--- src/rtl/ddr5_cmd_timing_checker_timer.sv ---
`default_nettype none
// ============================================================================
//  Module   : timing_sat_timer
//  Purpose  : TW-bit elapsed-cycle timer. Loads 1 on the edge that accepts
//             its reference command, then counts up and saturates at all-ones.
//             Resets to all-ones so a fresh timer never blocks a command.
//  Ports    : clk, rst_n (async, active-low)
//             load_i  - restart the distance measurement
//             value_o - cycles elapsed since the last load (saturating)
//  Revision : 1.0 - initial release
// ============================================================================
module timing_sat_timer #(
    parameter int TW = 8
) (
    input  logic          clk,
    input  logic          rst_n,
    input  logic          load_i,
    output logic [TW-1:0] value_o
);

    logic [TW-1:0] value_q;

    always_ff @(posedge clk or negedge rst_n) begin
        if (!rst_n) begin
            value_q <= '1;
        end else if (load_i) begin
            value_q <= {{(TW-1){1'b0}}, 1'b1};
        end else if (value_q != '1) begin
            value_q <= value_q + 1'b1;
        end
    end

    assign value_o = value_q;

endmodule
`default_nettype wire

--- config.mk ---
export PLATFORM = asap7
export DESIGN_NAME = timing_sat_timer
export DESIGN_NICKNAME = d
export VERILOG_FILES = /design/src/rtl/ddr5_cmd_timing_checker_timer.sv
export SDC_FILE = /design/constraint.sdc
export NUM_CORES = 1
export LEC_CHECK = 0
export BUFFER_PORTS_ARGS = -buffer_cell BUFx3_ASAP7_75t_R
export CAP_MARGIN = 15
export CORE_AREA = 1.5 1.5 5.6 5.8
export CORNER = TC
export CTS_BUF_LIST = BUFx8_ASAP7_75t_R
export DETAILED_ROUTE_END_ITERATION = 8
export DIE_AREA = 0 0 7.1 7.3
export PLACE_DENSITY = 0.73
export SLEW_MARGIN = 20
export SYNTH_ARGS = -nofsm -noshare
export SYNTH_HDL_FRONTEND = slang
export SYNTH_SLANG_ARGS = --single-unit
--- constraint.sdc ---
# times in ps, capacitances in fF
create_clock -name clk -period 290 [get_ports clk]
set_input_delay 29 -clock clk [delete_from_list [all_inputs] [get_ports clk]]
set_output_delay 29 -clock clk [all_outputs]
set_load 2 [all_outputs]
==> results.yml, run 1 <==
timing:
  worst_pin_slew_ps: 75.53
  fmax_mhz: 4423
  rsz0062_at_grt: "no"
  finClkSkew_ps: 0.9184
  slew_violations: 0
  fin_tns_setup_ps: 0
  fin_crit_ps: 226.1
  fin_crit_sh_pct: 77.96
  setup_viol: 0
  finalHoldViolations: 0
  slew-limit-headroom_pct: 76.40
floorplan:
  die_w_um: 7.100
  start_util_pct: 38.14
  fp.coreArea_um2: 16.40
  pin_count: 11
  rows: 15
  dieArea_um2: 51.83
  fp.dieH_um: 7.300
final_layout:
  nets: 69
  syn_to_final_growth_pct: 38.92
  fillCellCount: 86
  multi_input_area_um2: 2.522
  largest_reg_flops: 8
  antennaDiodeCount: 0
  final_cell_area_um2: 8.690
  seq_area_um2: 3.033
  drive_above_1_share_pct: 29.69
yosys:
  synth.avg_cell_area_um2: 0.1390
  yosysSeqAreaShare_pct: 48.48
  netlist_instances: 45
  synth-seq-cells: 8
  syn_area_um2: 6.255
  yosysUniqueCellTypes: 18
  synth_warnings: 1
clock_tree:
  cts_tree: "built"
  insertion_delay_ps: 42
  htree_levels: 1
  cts_resized: 0
  cts_root_buffer: "BUFx8"
  cts_buffer_depth: 2
  cts_inserted_buffers: 3
  clkTransAtPathRegs_ps: 10
  clock-sinks: 8
setup_path:
  crit_path_end_kind: "flop"
  cpMaxStageDelayCell: "DFFASRHQNx1"
  cp-start-kind: "flop"
  worstSetupPathType: "reg -> reg"
  worstPathCellList: "OR4x1 > NOR2x1 > OA211x2"
  crit_start: "value_o[0]"
  critPathRequiredTime_ps: 315
  critPathMaxStageDelay_ps: 75
  worstPathArrival_ps: 251
  critPathMaxFanout: 9
  r2r-start: "value_o[0]"
hold_path:
  hp-class: "in -> async"
run:
  maxCapViolations: 0
grt:
  grt_max_degree: 10
  grt_overflow_total: 0
  grt_pass1_vias: 467
  grt_pass1_wl_um: 206
  grt_use_total_pct: 3.248
detailed_routing:
  dr.pass1.iters: 2
  route.detailed.drc: 0
  dr_wl_m4_um: 8
  top_layer: "M5"
  wl_per_cell_um: 1.245
  first_iter_violations: 16
  routed-wl-m3_um: 57
  vias_per_cell: 4.936
  ant_nets: 0
  wirelength_um: 117
  vias: 464
  drt-m2-wl_um: 47
run_status:
  status: "completed"
place:
  port_buffers: 10
  gp_congestion: 0.4678
  placed_area_um2: 8.092
  dp_hpwl_um: 94.10
power_and_ir_drop:
  power.density_mw_per_mm2: 9121
  leakagePower_nw: 6.063
  ir_worst_vdd_uv: 2524
  totalPowerFinal_mw: 0.07926
area by class of cell:
| class | count | share of cell area [%] |
|---|---|---|
| multi-input combinational | 24 | 29.03 |
| tap | 30 | 10.07 |
| inverter | 10 | 5.034 |
| timing repair buffer | 11 | 10.91 |
| tie | 8 | 4.027 |
| clock buffer | 3 | 6.040 |
| sequential | 8 | 34.90 |
cell families after synthesis:
group | after synthesis | synth area share, %
buffers and inverters | 12 | 10.49
AO/OA/AOI/OAI | 10 | 19.81
flip-flops | 8 | 48.48
AND/OR/NAND/NOR | 14 | 20.51
other | 1 | 0.6993
placed cells by master (no fill, tap or decap), drive strengths merged:
master and n:
OA21 1, OR3 4, OR2 2, AOI21 3
NAND2 1, OAI21 2, OR4 3, DFFASRHQN 8
TIEHI 8, AO21 1, INV 10, AND3 2
OA211 1, AOI211 2, NOR2 2, BUF 14
path summary, 6_finish.rpt:
path,endpoint,slack (ps),cells after the start
setup / recovery,value_o[1],64,3
hold / removal,value_o[2],1,2
setup reg to reg,value_o[1],64,3
hold reg to reg,value_o[7],67,1
max in group asynchronous,value_o[7],263,2
min in group clk,value_o[7],3,2
worst max-delay path, delay by kind of cell, from the launching register on:
| kind | cells | cell delay (ps) |
|---|---|---|
| simple gates | 2 | 101 |
| compound gates | 1 | 32 |
| flops | 1 | 75 |
layer usage:
| metal | vias to the layer above | GRT usage [%] |
|---|---|---|
| M5 | 0 | 1.272 |
| M3 | 21 | 6.179 |
| M1 | 177 | - |
| M4 | 10 | 2.028 |
| M2 | 256 | 6.449 |
| M7 | - | 0 |
| M6 | 0 | 0 |
synth_stat cells:
cell	number	share of area (%)
AND3x1	1	1.4
AND3x2	1	1.6
AO21x1	1	1.4
AOI211x1	2	5.6
AOI21x1	3	5.6
BUFx2	1	1.2
BUFx6f	1	2.3
DFFASRHQNx1	8	48
INVx1	10	7.0
NAND2x1	1	1.4
NOR2x1	2	2.8
OA211x2	1	1.9
OA21x2	1	1.6
OAI21x1	2	3.7
OR2x2	2	2.8
OR3x1	4	5.6
OR4x1	3	4.9
TIEHIx1	1	0.70
report_power, final:
part,internal (mW),switching [mW],total (mW)
clock,0.0349,0.0122,0.0471
combinational,0.00402,0.00438,0.00840
sequential,0.0219,0.00180,0.0237
per-stage QoR:
stage	util (%)	hold slack (ps)	setup WS, ps	std cells
floorplan	-	2.332	82.63	52
global placement	49.33	32.79	68.75	90
detailed placement	49.33	33.39	64.89	90
CTS	52.98	2.372	65.87	94
global route	52.98	1.953	58.88	94
finish	52.98	1.193	63.92	94
repair_timing:
| item | in CTS | in global routing |
|---|---|---|
| setup buffers | 0 | 0 |
| hold buffers | 1 | 0 |
| endpoints found under the hold margin | 8 | 0 |
Power figures use the tool's default switching activity.
==> inputs of run 2 (changes only) <==
- clock period: 290 -> 212 ps (I/O delays scaled with it)
==> results.yml, run 2 (synthesis results as in run 1) <==
detailed_routing:
  routed-wl-m3_um: 54
  dr_wl_m4_um: 8
  vias_per_cell: 4.660
  wirelength_um: 118
  dr.pass1.iters: 2
  wl_per_cell_um: 1.146
  ant_nets: 0
  vias: 480
  route.detailed.drc: 0
  first_iter_violations: 13
  drt-m2-wl_um: 49
power_and_ir_drop:
  totalPowerFinal_mw: 0.1109
  ir_worst_vdd_uv: 3268
  seqPwrFrac_pct: 27.9
  power.density_mw_per_mm2: 11730
  combPwrFrac_pct: 14.4
  p_switching_mw: 0.02522
  swShare_pct: 22.75
  internal-power_mw: 0.08564
  leakagePower_nw: 7.406
  clkPwrFrac_pct: 57.7
place:
  gp_congestion: 0.4633
  port_buffers: 10
  placed_area_um2: 8.704
  dp_hpwl_um: 96.40
  numPlacedInstances: 97
clock_tree:
  cts_inserted_buffers: 3
  clkTransAtPathRegs_ps: 10
  cts_root_buffer: "BUFx8"
  cts_resized: 0
  insertion_delay_ps: 41
  clock-sinks: 8
  cts_buffer_depth: 2
  cts_tree: "built"
  post-cts-setup-buffers: 0
  cts_hold_buf: 3
  htree_levels: 1
final_layout:
  final_cell_area_um2: 9.448
  antennaDiodeCount: 0
  syn_to_final_growth_pct: 51.04
  final_cells: 103
  drive_above_1_share_pct: 38.36
  mostFrequentLayoutCells: "17 x BUFx3, 10 x INVx1, 8 x DFFASRHQNx1, 8 x TIEHIx1, 4 x OR3x1"
  post-route-util_pct: 57.60
  layout_commonest_cell: "BUFx3"
  nets: 78
  largest_reg_flops: 8
  fillCellCount: 91
timing:
  setup_viol: 0
  fmax_mhz: 4862
  worst_pin_slew_ps: 75.81
  slew-limit-headroom_pct: 76.31
  fin_crit_ps: 205.7
  slew_violations: 0
  fin_crit_sh_pct: 97.01
  rsz0062_at_grt: "no"
  finalHoldViolations: 0
  finClkSkew_ps: 0.8223
  fin_tns_setup_ps: 0
setup_path:
  cpMaxStageDelayCell: "OR4x1"
  reg2regPathDepth: 3
  cp-start-kind: "flop"
  cp.depth: 3
  r2r_end: "value_o[1]"
  critPathMaxFanout: 9
  r2r-start: "value_o[0]"
  worst-r2r-setup-slack_ps: 6
  worstPathCellList: "OR4x1 > NOR2x1 > OA211x2"
  worstSetupPathType: "reg -> reg"
  crit_path_end_kind: "flop"
  worstPathArrival_ps: 230
  critPathMaxStageDelay_ps: 68
  critPathRequiredTime_ps: 237
  crit_family: "simple AND/OR/NAND/NOR gates"
  crit_buf_inv: 0
hold_path:
  hold_depth: 3
  hp-class: "in -> reg"
  hold_start: "load_i"
  whs_endpoint: "value_o[7]"
floorplan:
  pin_count: 11
  fp.coreArea_um2: 16.40
  fp.dieH_um: 7.300
  die_w_um: 7.100
  start_util_pct: 38.14
  rows: 15
  dieArea_um2: 51.83
grt:
  grt_overflow_total: 0
  grt_use_total_pct: 3.234
  grt_max_degree: 10
  grt_pass1_wl_um: 210
  grt_pass1_vias: 502
run:
  maxCapViolations: 0
run_status:
  status: "completed"
## run 2: power by group through the flow
stage	Clock [mW]	Sequential, mW	Combinational [mW]
finish	0.0640	0.0309	0.0160
global route	0.0662	0.0310	0.0169
CTS	0.0641	0.0309	0.0161
detailed placement	0	0.0314	0.0151
global placement	0	0.0314	0.0151
floorplan	0	0.0325	0.00664
## run 2: through the flow
stage,hold WS (ps),setup WS [ps]
floorplan,-5.468,4.634
global placement,25.43,10.57
global route,10.87,0.05834
CTS,10.71,6.250
finish,10.96,6.336
detailed placement,25.28,8.070
## run 2: area by class of cell
cell class | instances | area [µm²] | share of cell area [%]
inverter | 10 | 0.4374 | 4.630
multi-input combinational | 24 | 2.522 | 26.70
timing repair buffer | 20 | 1.706 | 18.06
clock buffer | 3 | 0.5249 | 5.556
sequential | 8 | 3.033 | 32.10
tap | 30 | 0.8748 | 9.259
tie | 8 | 0.3499 | 3.704
## run 2: metal layers
| metal | vias up | share of wire, % | global-route usage (%) |
|---|---|---|---|
| M4 | 7 | 6.8 | 1.622 |
| M3 | 20 | 46 | 6.116 |
| M2 | 258 | 42 | 6.870 |
| M6 | 0 | 0 | 0 |
| M7 | - | 0 | 0 |
| M1 | 195 | - | - |
| M5 | 0 | 5.1 | 1.187 |
## run 2: tightest hold or removal path: stages
cell and delay (ps):
BUFx2 13, BUFx3 20, AOI21x1 10
## run 2: how the worst max path moves through the flow
stage / end / startpoint / slack, ps
after floorplan: value_o[7] / value_o[0] / 5
after global placement: value_o[1] / value_o[2] / 11
after detailed placement: value_o[1] / value_o[0] / 8
after CTS: value_o[1] / value_o[0] / 6
after global routing: value_o[1] / value_o[2] / 0.06
final: value_o[1] / value_o[0] / 6
==> inputs of run 3 (changes only) <==
- PLACE_DENSITY: 0.73 -> 0.59
==> results.yml, run 3 (synthesis results as in run 1) <==
power_and_ir_drop:
  leakagePower_nw: 7.823
  ir_worst_vdd_uv: 4551
  power.density_mw_per_mm2: 11510
timing:
  worst_pin_slew_ps: 65.16
  fmax_mhz: 5018
  slew_violations: 0
  rsz0062_at_grt: "no"
  finClkSkew_ps: 0.8205
  timing.hold.ws_ps: 10.98
  fin_crit_sh_pct: 94.00
  slew-limit-headroom_pct: 79.64
  fin_crit_ps: 199.3
  setup_viol: 0
  layout_setup_ws_ps: 12.71
  fin_tns_setup_ps: 0
  finalHoldViolations: 0
setup_path:
  worst-r2r-setup-slack_ps: 13
  cp-start-kind: "flop"
  r2r-start: "value_o[2]"
  crit_path_end_kind: "flop"
  reg2regPathDepth: 3
  critPathMaxFanout: 8
  critPathRequiredTime_ps: 237
  worstPathArrival_ps: 224
  r2r_end: "value_o[1]"
  worstSetupPathType: "reg -> reg"
detailed_routing:
  ant_nets: 0
  vias_per_cell: 4.810
  first_iter_violations: 5
  dr.pass1.iters: 2
  vias: 505
  wl_per_cell_um: 1.181
  route.detailed.drc: 0
  wirelength_um: 124
clock_tree:
  cts_tree: "built"
  clock-sinks: 8
  cts_resized: 0
  cts_buffer_depth: 2
  cts_root_buffer: "BUFx8"
  htree_levels: 1
  clkTransAtPathRegs_ps: 10
  cts_inserted_buffers: 3
  insertion_delay_ps: 41
floorplan:
  fp.dieH_um: 7.300
  fp.coreArea_um2: 16.40
  pin_count: 11
  dieArea_um2: 51.83
  start_util_pct: 38.14
  die_w_um: 7.100
  rows: 15
final_layout:
  fillCellCount: 92
  multi_input_area_um2: 2.522
  drive_above_1_share_pct: 40.00
  mostFrequentLayoutCells: "19 x BUFx3, 10 x INVx1, 8 x DFFASRHQNx1, 8 x TIEHIx1, 4 x OR3x1"
  syn_to_final_growth_pct: 53.84
  layout_commonest_cell: "BUFx3"
  nets: 80
  largest_reg_flops: 8
  seq_area_um2: 3.033
  final_cells: 105
  antennaDiodeCount: 0
hold_path:
  hp-class: "in -> reg"
  hold_depth: 3
  whs_endpoint: "value_o[7]"
  hold_start: "load_i"
grt:
  grt_max_degree: 9
  grt_pass1_vias: 489
  grt_overflow_total: 0
  grt_use_total_pct: 3.333
  grt_pass1_wl_um: 213
place:
  gp_congestion: 0.4844
  place_ws_ps: 13.21
  port_buffers: 10
  numPlacedInstances: 99
  dp_hpwl_um: 99.60
run_status:
  status: "completed"
run:
  maxCapViolations: 0
-- run 3: power by group --
group          total, mW  leakage, nW  internal, mW  switching [mW]
registers         0.0309         1.21        0.0300        0.000866
logic             0.0160         5.89       0.00794         0.00809
clock network     0.0638        0.716        0.0477          0.0161
-- run 3: final cells by class --
cell class	count	share of cell area, %
clock buffer	3	5.455
tie	8	3.636
multi-input combinational	24	26.21
inverter	10	4.545
timing repair buffer	22	19.55
tap	30	9.091
sequential	8	31.52
-- run 3: worst max path at each step --
stage	slack (ps)	startpoint	to	cells past startpoint
after CTS	13	value_o[2]	value_o[1]	3
final	13	value_o[2]	value_o[1]	3
after global placement	13	value_o[2]	value_o[1]	3
after floorplan	5	value_o[0]	value_o[7]	4
after detailed placement	13	value_o[2]	value_o[1]	3
after global routing	5	value_o[2]	value_o[1]	3
-- run 3: through the flow --
stage	utilization (%)	power, mW	cell area (µm²)
2_1_floorplan	-	0.03918	6.561
3_3_place_gp	54.13	0.04657	8.879
3_5_place_dp	54.13	0.04658	8.879
4_1_cts	58.67	0.1112	9.623
5_1_grt	58.67	0.1144	9.623
6_report	58.67	0.1107	9.623
-- run 3: critical path: stages, from the launching register on --
cell	delay, ps
DFFASRHQNx1	59
OR4x1	65
NOR2x1	26
OA211x2	31
-- run 3: metal layers --
layer,global-route usage (%),wire [µm],vias to the layer above
M6,0,0,0
M5,1.272,3,0
M3,6.116,58,31
M1,-,-,199
M4,1.703,10,10
M2,7.224,51,265
M7,0,0,-
-- run 3: repair_timing --
item | in CTS | in global routing
endpoints found under the hold margin | 10 | 0
setup buffers | 0 | 0
hold buffers | 3 | 0
setup endpoints to repair | 0 | 0
